<file path="src/rtl/panel_switch_reader_if.sv">
// Switch-panel bundle: raw active-low pins in, debounced level and edge pulses out.
interface panel_switch_reader_if #(
    parameter int unsigned WIDTH = 8
);
    logic [WIDTH-1:0] SW_N;
    logic [WIDTH-1:0] STATE;
    logic [WIDTH-1:0] PRESS;
    logic [WIDTH-1:0] RELEASE;
    logic             CHANGED;

    modport master (output SW_N, input STATE, PRESS, RELEASE, CHANGED);
    modport slave  (input SW_N, output STATE, PRESS, RELEASE, CHANGED);
endinterface

</file>
<file path="src/rtl/panel_switch_reader.sv">
// Front-panel switch reader: 2-flop sync, per-channel debounce, press/release pulses.
// Debounce counters exist only when PANEL_SW_DEBOUNCE_EN is defined; otherwise STATE follows s2.
module panel_switch_reader #(
    parameter int unsigned WIDTH           = 8,
    parameter int unsigned DEBOUNCE_CYCLES = 16
) (
    input logic                  CLK,
    input logic                  RST,
    panel_switch_reader_if.slave sw
);
    logic [WIDTH-1:0] s1_q, s2_q;
    logic [WIDTH-1:0] state_q, press_q, release_q;
    logic             changed_q;
    logic [WIDTH-1:0] state_d, press_d, release_d;

`ifdef PANEL_SW_DEBOUNCE_EN
    localparam int unsigned CntW = $clog2(DEBOUNCE_CYCLES + 1);
    localparam logic [CntW-1:0] CntLast = CntW'(DEBOUNCE_CYCLES - 1);

    logic [CntW-1:0] cnt_q [WIDTH];
    logic [CntW-1:0] cnt_d [WIDTH];

    // Flip only after DEBOUNCE_CYCLES consecutive disagreeing samples.
    always_comb begin
        state_d   = state_q;
        press_d   = '0;
        release_d = '0;
        for (int i = 0; i < int'(WIDTH); i++) begin
            cnt_d[i] = '0;
            if (s2_q[i] != state_q[i]) begin
                if (cnt_q[i] == CntLast) begin
                    state_d[i]   = s2_q[i];
                    press_d[i]   = s2_q[i];
                    release_d[i] = ~s2_q[i];
                end else begin
                    cnt_d[i] = cnt_q[i] + 1'b1;
                end
            end
        end
    end

    always_ff @(posedge CLK) begin
        for (int i = 0; i < int'(WIDTH); i++) begin
            if (RST) begin
                cnt_q[i] <= '0;
            end else begin
                cnt_q[i] <= cnt_d[i];
            end
        end
    end
`else
    logic unused_debounce;
    assign unused_debounce = ^DEBOUNCE_CYCLES;

    always_comb begin
        state_d   = s2_q;
        press_d   = s2_q & ~state_q;
        release_d = ~s2_q & state_q;
    end
`endif

    always_ff @(posedge CLK) begin
        if (RST) begin
            s1_q      <= '0;
            s2_q      <= '0;
            state_q   <= '0;
            press_q   <= '0;
            release_q <= '0;
            changed_q <= 1'b0;
        end else begin
            s1_q      <= ~sw.SW_N;
            s2_q      <= s1_q;
            state_q   <= state_d;
            press_q   <= press_d;
            release_q <= release_d;
            changed_q <= |{press_d, release_d};
        end
    end

    assign sw.STATE   = state_q;
    assign sw.PRESS   = press_q;
    assign sw.RELEASE = release_q;
    assign sw.CHANGED = changed_q;

endmodule

</file>
<file path="src/flat_wrapper.sv">
// flat-port wrapper written by rule: the top's interface ports become plain ports
module panel_switch_reader_flat 
#(
    parameter int unsigned WIDTH           = 8,
    parameter int unsigned DEBOUNCE_CYCLES = 16
)
  (CLK, RST, sw_SW_N, sw_STATE, sw_PRESS, sw_RELEASE, sw_CHANGED);
  panel_switch_reader_if #(.WIDTH(WIDTH)) sw_i ();
  input logic CLK;
  input logic RST;
  input wire logic [$bits(sw_i.SW_N)-1:0] sw_SW_N;
  output wire logic [$bits(sw_i.STATE)-1:0] sw_STATE;
  output wire logic [$bits(sw_i.PRESS)-1:0] sw_PRESS;
  output wire logic [$bits(sw_i.RELEASE)-1:0] sw_RELEASE;
  output wire logic [$bits(sw_i.CHANGED)-1:0] sw_CHANGED;
  assign sw_i.SW_N = sw_SW_N;
  assign sw_STATE = sw_i.STATE;
  assign sw_PRESS = sw_i.PRESS;
  assign sw_RELEASE = sw_i.RELEASE;
  assign sw_CHANGED = sw_i.CHANGED;
  panel_switch_reader #(.WIDTH(WIDTH), .DEBOUNCE_CYCLES(DEBOUNCE_CYCLES)) u_core (.CLK(CLK), .RST(RST), .sw(sw_i));
endmodule
</file>
<file path="config.mk">
export PLATFORM = asap7
export DESIGN_NAME = panel_switch_reader_flat
export DESIGN_NICKNAME = d
export VERILOG_FILES = /design/src/rtl/panel_switch_reader_if.sv /design/src/rtl/panel_switch_reader.sv /design/src/flat_wrapper.sv
export SDC_FILE = /design/constraint.sdc
export NUM_CORES = 1
export LEC_CHECK = 0
export BUFFER_PORTS_ARGS = -buffer_cell BUFx4_ASAP7_75t_R
export CAP_MARGIN = 5
export CORE_MARGIN = 0.75
export CORE_UTILIZATION = 47
export CORNER = BC
export DETAILED_ROUTE_END_ITERATION = 8
export GPL_TIMING_DRIVEN = 0
export PLACE_DENSITY = 0.75
export SYNTH_ARGS = -nofsm -noshare
export SYNTH_HDL_FRONTEND = slang
export SYNTH_SLANG_ARGS = --single-unit
</file>
<file path="constraint.sdc">
# times in ps, capacitances in fF
create_clock -name CLK -period 110 [get_ports CLK]
set_input_delay 5.5 -clock CLK [delete_from_list [all_inputs] [get_ports CLK]]
set_output_delay 5.5 -clock CLK [all_outputs]
set_load 0.5 [all_outputs]
</file>
# Word level (Yosys, flattened, before mapping)
# Index checks and enable logic that the tools add are counted.
[word_totals]
regBits = 41
latchBits = 0
ram_bits = 0
romBits = 0
elab_cells = 12
n_memories = 0
[classes]
addsub = 0
n_mul = 0
div_mod_pow = 0
order_cmp = 0
n_eq_ne = 0
shifts = 0
mux = 0
bitwise = 5
reduce_logical = 1
[op_table]
columns = ["cell", "n"]
rows = [
  ["NOT 8 bit", 3],
  ["bitwise AND 8 bit", 2],
  ["OR reduction 16 bit", 1],
]

# Longest topological paths before layout
# Gate-level depths: netlist (run 1).
[logic_depth]
depth_word = 3
depth_mapped = 4

# Worst setup path before layout (run 1)
# Ideal clock, no wire load.
[synth_path]
kind = "register to register"
startpoint = "register u_core.s2_q[6]"
endpoint = "register u_core.changed_q (netlist: u_core.sw.CHANGED)"
t_arrival_ps = 109.0
t_required_ps = 103.1
slack_ps = -5.9
path_stages_with_launch = 4
n_path_buf = 0
synth_period_minus_slack_ps = 115.9
path_cell_list = "DFFHQNx1 -> XOR2x1 -> OR4x1 -> OA21x2"
[synth_via]
elab_chain_cells = 3
[synth_lines]
columns = ["item", "line_no", "source"]
rows = [
  ["start: declaration", "panel_switch_reader.sv:11", "logic [WIDTH-1:0] s1_q, s2_q;"],
  ["start signal: assignment", "panel_switch_reader.sv:72", "s2_q <= s1_q;"],
  ["NOT 8 bit", "panel_switch_reader.sv:58", "release_d = ~s2_q & state_q;"],
  ["bitwise AND 8 bit", "panel_switch_reader.sv:58", ""],
  ["OR reduction 16 bit *", "panel_switch_reader.sv:76", "changed_q <= |{press_d, release_d};"],
  ["end signal: assignment", "panel_switch_reader.sv:76", ""],
  ["end: declaration", "panel_switch_reader.sv:13", "logic changed_q;"],
]
# Every way passes the cells marked *; elsewhere a longest branch is shown, timed or not.
# A chain may end at the register's enable or synchronous reset.

# Worst setup path after layout (run 1)
[layout_path]
startpoint = "register u_core.state_q[1] (netlist: u_core.sw.STATE[1])"
endpoint = "register u_core.changed_q (netlist: u_core.sw.CHANGED)"
[layout_via]
elab_chain_cells = 3
[layout_lines]
columns = ["item", "line_no", "source"]
rows = [
  ["start: declaration", "panel_switch_reader.sv:12", "logic [WIDTH-1:0] state_q, press_q, release_q;"],
  ["start signal: assignment", "panel_switch_reader.sv:73", "state_q <= state_d;"],
  ["NOT 8 bit", "panel_switch_reader.sv:57", "press_d = s2_q & ~state_q;"],
  ["bitwise AND 8 bit", "panel_switch_reader.sv:57", ""],
  ["OR reduction 16 bit *", "panel_switch_reader.sv:76", ""],
]
# Marked as above.

==> PnR_summary.wiki, run 1 <==
{| class="wikitable"
! Metric !! Value
|-
| Iteration count of the initial detailed-routing pass || 4
|-
| Std-Cell Rows || 23
|-
| CORE AREA || 39.6 um^2
|-
| DP Wirelength || between 150 and 200 um
|-
| Measured slew at the worst slew-check pin || between 30 and 40 ps
|-
| Setup slack at placement || -8.81 ps
|-
| Gate count after technology mapping || around 120
|-
| Clock sink total || slightly above 40
|-
| Cells along the critical path || BUFx3 > XOR2x2 > OR4x1 > OA21x2
|-
| CP Data Arrival Time || around 160 ps
|-
| Clock insertion delay at the later pin of the skew report || a little under 40 ps
|-
| Crit path capture type || register
|-
| Crit path required time || approximately 150 ps
|-
| Pin count of the biggest net entering global routing || 12
|-
| Internal power component || around 0.74 mW
|-
| Proportion of power drawn by the clock network || 0.273
|-
| Overflow left after global routing || 0
|-
| Die height || 7.89 um
|-
| Quantity of I/O buffers inserted on ports || 33
|-
| Number of violations of the max-capacitance limit || 0
|-
| RSZ-0062 raised after global routing || yes
|-
| Clock tree from TritonCTS || built
|-
| Endpoint, Worst Hold || u_core.s1_q[6]
|-
| Static leakage || roughly 18 nW
|-
| Fin crit share || 1.10
|-
| Number of nets at the end of the flow || 206
|-
| Startpoint types || register
|-
| Via count of the first global-routing pass || 1156
|-
| Critical path fanouts, max || 3
|-
| Area enclosed by the die boundary || between 60 and 70 um^2
|-
| Maximum buffer depth of the clock tree || 2
|-
| Crit path setup slack, layout || -10.6 ps
|-
| Seq pwr share || 0.611
|-
| Maximum vdd ir drop || ~9.6 mV
|-
| Root buffer selected by CTS || BUFx2_ASAP7_75t_R
|-
| Clock transition at the registers of the reported paths || 25 ps
|-
| Startpoint of the lowest-slack register-to-register path || u_core.sw.STATE[1]
|-
| Total of warnings raised by yosys || 1
|-
| Ratio of total power to cell area || between 30000 and 40000 mW/mm^2
|-
| Post-synthesis instance area || about 19 um^2
|-
| Initial core utilization || 0.485
|-
| Net count after synthesis || 131
|-
| Violations in the final reports || negative setup slack
|-
| Layout Area Growth over Synthesis || 43.2%
|-
| Reported net switching power || approximately 0.22 mW
|-
| DRC violation count after routing || 0
|-
| Fraction of power consumed by combinational cells || 0.116
|-
| Startpoint-to-endpoint class of the critical path || register to register
|-
| ANT cells || 0
|-
| Worst hold margin || between 8 and 9 ps
|-
| Final-report hold violation count || 0
|-
| Drt initial violations || 9
|-
| Worst R2R End || u_core.sw.CHANGED
|-
| Final Max Tran Viols || 0
|-
| R2r worst-path depth || 4
|-
| Cell type of the slowest stage on the worst timing path || DFFHQNx1_ASAP7_75t_R
|-
| Min-delay worst type || input pin to register
|-
| Sequential share of the synthesized area || 0.623
|-
| Drt wl/cell || roughly 1.0 um
|-
| Post-route antenna net violation count || 0
|-
| Total via count in the routed design || 1063
|-
| Worst Min Path Start || sw_SW_N[6]
|-
| Detailed-route vias per instance || roughly 4.4
|-
| Sw frac || 0.227
|-
| Routability congestion estimate || 0.479
|-
| Fraction of layout instances using a drive strength above 1 || 0.490
|-
| Flops & latches, synth || slightly above 40
|-
| Register-to-register setup slack || -11 ps
|-
| Mean Syn Cell Area || about 0.16 um^2
|-
| Library cells used by synthesis || 14
|-
| Wire length reported by the detailed router || around 250 um
|-
| Total track usage || 0.0592
|-
| H-tree levels || 2
|-
| Worst slew margin relative to its limit || 0.883
|-
| Final total negative setup slack || -48.2 ps
|-
| Post-route clock skew || 2.81 ps
|-
| Highest Clock Rate || around 8300 MHz
|-
| Hold Crit Depth || 5
|-
| Post-layout min period || 121 ps
|-
| Peak per-stage delay on the critical path || about 45 ps
|-
| Number of CTS-inserted buffers || 5
|-
| Final count of negative-setup-slack endpoints || 9
|-
| Top-level port count || 35
|-
| Die X || 7.89 um
|-
| Wire length of the first global-routing pass || ~430 um
|-
| Outcome || finished with violations
|}
-- worst max-delay path, delay by kind of cell (launching register included) --
| family | cells | cell delay (ps) |
|---|---|---|
| flip-flops | 1 | 45 |
| XOR/XNOR | 1 | 19 |
| buffers and inverters | 1 | 16 |
| AND/OR/NAND/NOR | 1 | 24 |
| AO/OA/AOI/OAI | 1 | 17 |
-- power by group through the flow --
stage | clock network, mW | registers (mW) | logic (mW)
after floorplan | 0 | 0.611 | 0.0535
after global placement | 0 | 0.611 | 0.0836
after detailed placement | 0 | 0.612 | 0.0843
after CTS | 0.267 | 0.589 | 0.110
after global routing | 0.285 | 0.590 | 0.117
final | 0.263 | 0.589 | 0.112
-- worst max path at each step --
stage	start	end	slack, ps	cells after the start
floorplan	u_core.s2_q[5]	u_core.sw.CHANGED	-5	3
CTS	u_core.sw.STATE[1]	u_core.sw.CHANGED	-9	4
global route	u_core.sw.STATE[1]	sw_STATE[1]	-14	2
global placement	u_core.s2_q[5]	u_core.sw.CHANGED	-8	3
detailed placement	u_core.s2_q[6]	u_core.sw.CHANGED	-9	3
finish	u_core.sw.STATE[1]	u_core.sw.CHANGED	-11	4
-- state kept, by name, summed over array words and instances (netlist names) --
register / cells
u_core.s1_q: 8
u_core.s2_q: 8
u_core.sw.PRESS: 8
u_core.sw.RELEASE: 8
u_core.sw.STATE: 8
u_core.sw.CHANGED: 1
-- logic make-up (layout without fill, tap and decap cells) --
group,Yosys count,count (layout),synth area share
AOI/OAI and AO/OA,1,1,0.00532
xor gates and xnor gates,8,8,0.0691
buffers and inverters,29,104,0.0949
DFF,41,41,0.623
and+or+nand+nor,42,42,0.208
-- synth_stat cells --
master | count | share of area
AND2x2_ASAP7_75t_R | 6 | 0.027
AND2x4_ASAP7_75t_R | 2 | 0.015
AND3x1_ASAP7_75t_R | 8 | 0.036
BUFx12f_ASAP7_75t_R | 2 | 0.027
BUFx6f_ASAP7_75t_R | 1 | 0.0076
DFFHQNx1_ASAP7_75t_R | 41 | 0.62
INVx1_ASAP7_75t_R | 25 | 0.057
INVx2_ASAP7_75t_R | 1 | 0.0030
NOR2x1_ASAP7_75t_R | 21 | 0.096
NOR2x2_ASAP7_75t_R | 3 | 0.023
OA21x2_ASAP7_75t_R | 1 | 0.0053
OR4x1_ASAP7_75t_R | 2 | 0.011
XOR2x1_ASAP7_75t_R | 3 | 0.027
XOR2x2_ASAP7_75t_R | 5 | 0.042
-- layout make-up --
| cell class | count | area, um^2 |
|---|---|---|
| sequential | 41 | 12.0 |
| fill | 175 | 12.1 |
| multi-input combinational | 51 | 5.42 |
| timing repair buffer | 68 | 6.40 |
| tap | 46 | 1.34 |
| inverter | 26 | 1.15 |
| buffer | 3 | 0.671 |
| clock buffer | 7 | 0.554 |
-- layout by cell type (no fill, tap or decap), types with 3 or more instances in the layout --
| cell type | n |
|---|---|
| XOR2x2_ASAP7_75t_R | 5 |
| NOR2x1_ASAP7_75t_R | 21 |
| BUFx4f_ASAP7_75t_R | 26 |
| BUFx3_ASAP7_75t_R | 8 |
| AND3x1_ASAP7_75t_R | 8 |
| NOR2x2_ASAP7_75t_R | 3 |
| DFFHQNx1_ASAP7_75t_R | 41 |
| INVx1_ASAP7_75t_R | 25 |
| AND2x2_ASAP7_75t_R | 6 |
| BUFx4_ASAP7_75t_R | 8 |
| BUFx2_ASAP7_75t_R | 33 |
| XOR2x1_ASAP7_75t_R | 3 |
-- stage by stage --
step	std cells	area (um^2)	power [mW]	util
after detailed placement	200	23.9	0.696	0.604
after global routing	242	27.5	0.993	0.695
after floorplan	121	19.2	0.664	-
final	242	27.5	0.963	0.695
after CTS	241	27.2	0.966	0.686
after global placement	200	23.9	0.695	0.604
-- metal layers --
metal,global-route usage,wire length [um],vias to the layer above
M6,0,0,0
M1,-,-,490
M3,0.129,132,42
M7,0,0,-
M5,0.0244,9,0
M2,0.0973,84,512
M4,0.0378,24,19
-- what timing repair did --
action	in CTS	in global routing
hold buffers	27	0
pin swaps	1	0
endpoints found under the hold margin	31	0
resized for setup	8	17
setup endpoints to repair	9	26
setup buffers	7	1
No activity file was read; power rests on OpenSTA's default activity.
==> inputs of run 2 (changes only) <==
--- a/config.mk
+++ b/config.mk
@@ -11,7 +11,7 @@
 export CORE_UTILIZATION = 47
 export CORNER = BC
 export DETAILED_ROUTE_END_ITERATION = 8
-export GPL_TIMING_DRIVEN = 0
+export GPL_TIMING_DRIVEN = 1
 export PLACE_DENSITY = 0.75
 export SYNTH_ARGS = -nofsm -noshare
 export SYNTH_HDL_FRONTEND = slang
==> PnR_summary.wiki, run 2 (synthesized netlist as in run 1, its figures left out) <==
{| class="wikitable"
! Metric !! Value
|-
| Outcome || finished with violations
|-
| Violations in the final reports || negative setup slack
|-
| Post-layout min period || 123 ps (+2.35 ps)
|-
| Static leakage || 20.7 nW (+17%)
|-
| Drt wl/cell || 1.16 um (+13%)
|-
| Finished layout cell area || 29.4 um^2 (+7.0%)
|-
| Final total negative setup slack || -83.8 ps (-35.7 ps)
|-
| Final-report hold violation count || 0 (unchanged)
|-
| Via count of the first global-routing pass || 1243 (+7.5%)
|-
| Die height || 7.89 um (unchanged)
|-
| Fraction of layout instances using a drive strength above 1 || 0.567 (+0.0770)
|-
| Final Max Tran Viols || 0 (unchanged)
|-
| Maximum buffer depth of the clock tree || 2 (unchanged)
|-
| Pin count of the biggest net entering global routing || 16 (+4)
|-
| Ratio of total power to cell area || 35800 mW/mm^2 (+2.2%)
|-
| Min-delay worst type || input pin to register
|-
| Final count of negative-setup-slack endpoints || 10 (+1)
|-
| Most frequent standard cell in the layout excluding fill and tap cells || DFFHQNx1_ASAP7_75t_R
|-
| Proportion of power drawn by the clock network || 0.326 (+0.053)
|-
| Crit path setup slack, layout || -12.9 ps (-2.35 ps)
|-
| Die X || 7.89 um (unchanged)
|-
| DRC violation count after routing || 0 (unchanged)
|-
| Wire length of the first global-routing pass || 475 um (+9.4%)
|-
| Area enclosed by the die boundary || 62.3 um^2 (unchanged)
|-
| Setup slack at placement || -5.51 ps (+3.30 ps)
|-
| Seq pwr share || 0.557 (-0.054)
|-
| Fin crit share || 1.12 (+0.0213)
|-
| Wire length reported by the detailed router || 306 um (+22%)
|-
| Total via count in the routed design || 1212 (+14%)
|-
| Routability congestion estimate || 0.479 (unchanged)
|-
| Dpl cell area || 24.5 um^2 (+2.4%)
|-
| Number of instances in the placed design || 211 (+5.5%)
|-
| Startpoint types || register
|-
| Measured slew at the worst slew-check pin || 52.4 ps (+14.9 ps)
|-
| Root buffer selected by CTS || BUFx2_ASAP7_75t_R
|-
| Total track usage || 0.0650 (+0.00579)
|-
| Clock insertion delay at the later pin of the skew report || 39 ps (about the same)
|-
| Startpoint-to-endpoint class of the critical path || register to primary output
|-
| CP Data Arrival Time || 117 ps (-42 ps)
|-
| Crit path capture type || primary output
|-
| Number of violations of the max-capacitance limit || 0 (unchanged)
|-
| Number of CTS-inserted buffers || 5 (unchanged)
|-
| Overflow left after global routing || 0 (unchanged)
|-
| Detailed-route vias per instance || 4.61 (+4.9%)
|-
| Post-route clock skew || 2.76 ps (-0.0520 ps)
|-
| Layout Utilization || 0.744 (+0.0486)
|-
| Std-Cell Rows || 23 (unchanged)
|-
| CORE AREA || 39.6 um^2 (unchanged)
|-
| Number of nets at the end of the flow || 226 (+9.7%)
|-
| Quantity of I/O buffers inserted on ports || 34 (+3.0%)
|-
| Drt initial violations || 20 (+11)
|-
| Clock transition at the registers of the reported paths || 27 ps (+2 ps)
|-
| Worst slew margin relative to its limit || 0.836 (-0.0465)
|-
| Final standard cell count with taps included and fillers excluded || 263 (+8.7%)
|-
| Sw frac || 0.219 (-0.00749)
|-
| Clock sink total || 41 (unchanged)
|-
| Top-level port count || 35 (unchanged)
|-
| Reported net switching power || 0.231 mW (+5.7%)
|-
| RSZ-0062 raised after global routing || yes
|-
| Crit path required time || 105 ps (-45 ps)
|-
| Internal power component || 0.822 mW (+10%)
|-
| DP Wirelength || 197 um (+13%)
|-
| Iteration count of the initial detailed-routing pass || 2 (-2)
|-
| Maximum vdd ir drop || 12.1 mV (+27%)
|-
| H-tree levels || 2 (unchanged)
|-
| Post-route antenna net violation count || 0 (unchanged)
|-
| Highest Clock Rate || 8140 MHz (-1.9%)
|-
| Fraction of power consumed by combinational cells || 0.117 (about the same)
|-
| Layout Area Growth over Synthesis || 53.2%
|-
| Initial core utilization || 0.485 (unchanged)
|-
| Clock tree from TritonCTS || built
|-
| Commonest non-fill, non-tap cells in the layout || 41 x DFFHQNx1_ASAP7_75t_R, 31 x BUFx2_ASAP7_75t_R, 31 x BUFx3_ASAP7_75t_R, 21 x NOR2x1_ASAP7_75t_R, 21 x BUFx4f_ASAP7_75t_R
|-
| ANT cells || 0 (unchanged)
|-
| Critical path fanouts, max || 2 (-1)
|}
[run 2: per-stage QoR]
step                hold WS [ps]  power (mW)
floorplan                  0.706       0.664
global placement            17.1       0.696
detailed placement          17.4       0.697
CTS                         7.62        1.05
global route                7.36        1.08
finish                      8.97        1.05
[run 2: final timing paths]
check	from	to	slack, ps	cells past startpoint
min	sw_SW_N[5]	u_core.s1_q[5]	9	5
min reg2reg	u_core.s1_q[7]	u_core.s2_q[7]	31	1
max	u_core.sw.STATE[4]	sw_STATE[4]	-13	3
max reg2reg	u_core.sw.STATE[4]	u_core.sw.CHANGED	-8	4
[run 2: power groups by stage]
stage | clock [mW] | combinational (mW) | sequential [mW]
3_5_place_dp | 0 | 0.0881 | 0.609
6_report | 0.343 | 0.124 | 0.586
5_1_grt | 0.364 | 0.129 | 0.588
3_3_place_gp | 0 | 0.0869 | 0.609
4_1_cts | 0.346 | 0.119 | 0.586
2_1_floorplan | 0 | 0.0535 | 0.611
[run 2: final cells by class]
| class | count | area, um^2 |
|---|---|---|
| Clock buffer | 8 | 0.831 |
| Tap cell | 46 | 1.34 |
| Sequential cell | 41 | 12.0 |
| Fill cell | 180 | 10.1 |
| Multi-Input combinational cell | 51 | 5.42 |
| Inverter | 26 | 1.25 |
| Timing Repair Buffer | 91 | 8.62 |
[run 2: routing by layer]
| metal | global-route usage | wire (um) | vias to the layer above |
|---|---|---|---|
| M2 | 0.101 | 98 | 600 |
| M5 | 0.0222 | 8 | 0 |
| M1 | - | - | 531 |
| M6 | 0 | 0 | 0 |
| M7 | 0 | 0 | - |
| M4 | 0.0371 | 28 | 19 |
| M3 | 0.154 | 172 | 62 |
[run 2: worst max-delay path, stage by stage (launching register included)]
cell                  delay, ps
DFFHQNx1_ASAP7_75t_R         43
BUFx3_ASAP7_75t_R            18
INVx2_ASAP7_75t_R             7
BUFx6f_ASAP7_75t_R           11
[run 2: repair_timing]
action | in CTS | in global routing
hold endpoints to repair | 20 | 0
pin swaps | 1 | 1
hold buffers | 26 | 0
setup endpoints to repair | 9 | 26
gates resized for setup | 20 | 18
setup buffers | 14 | 4
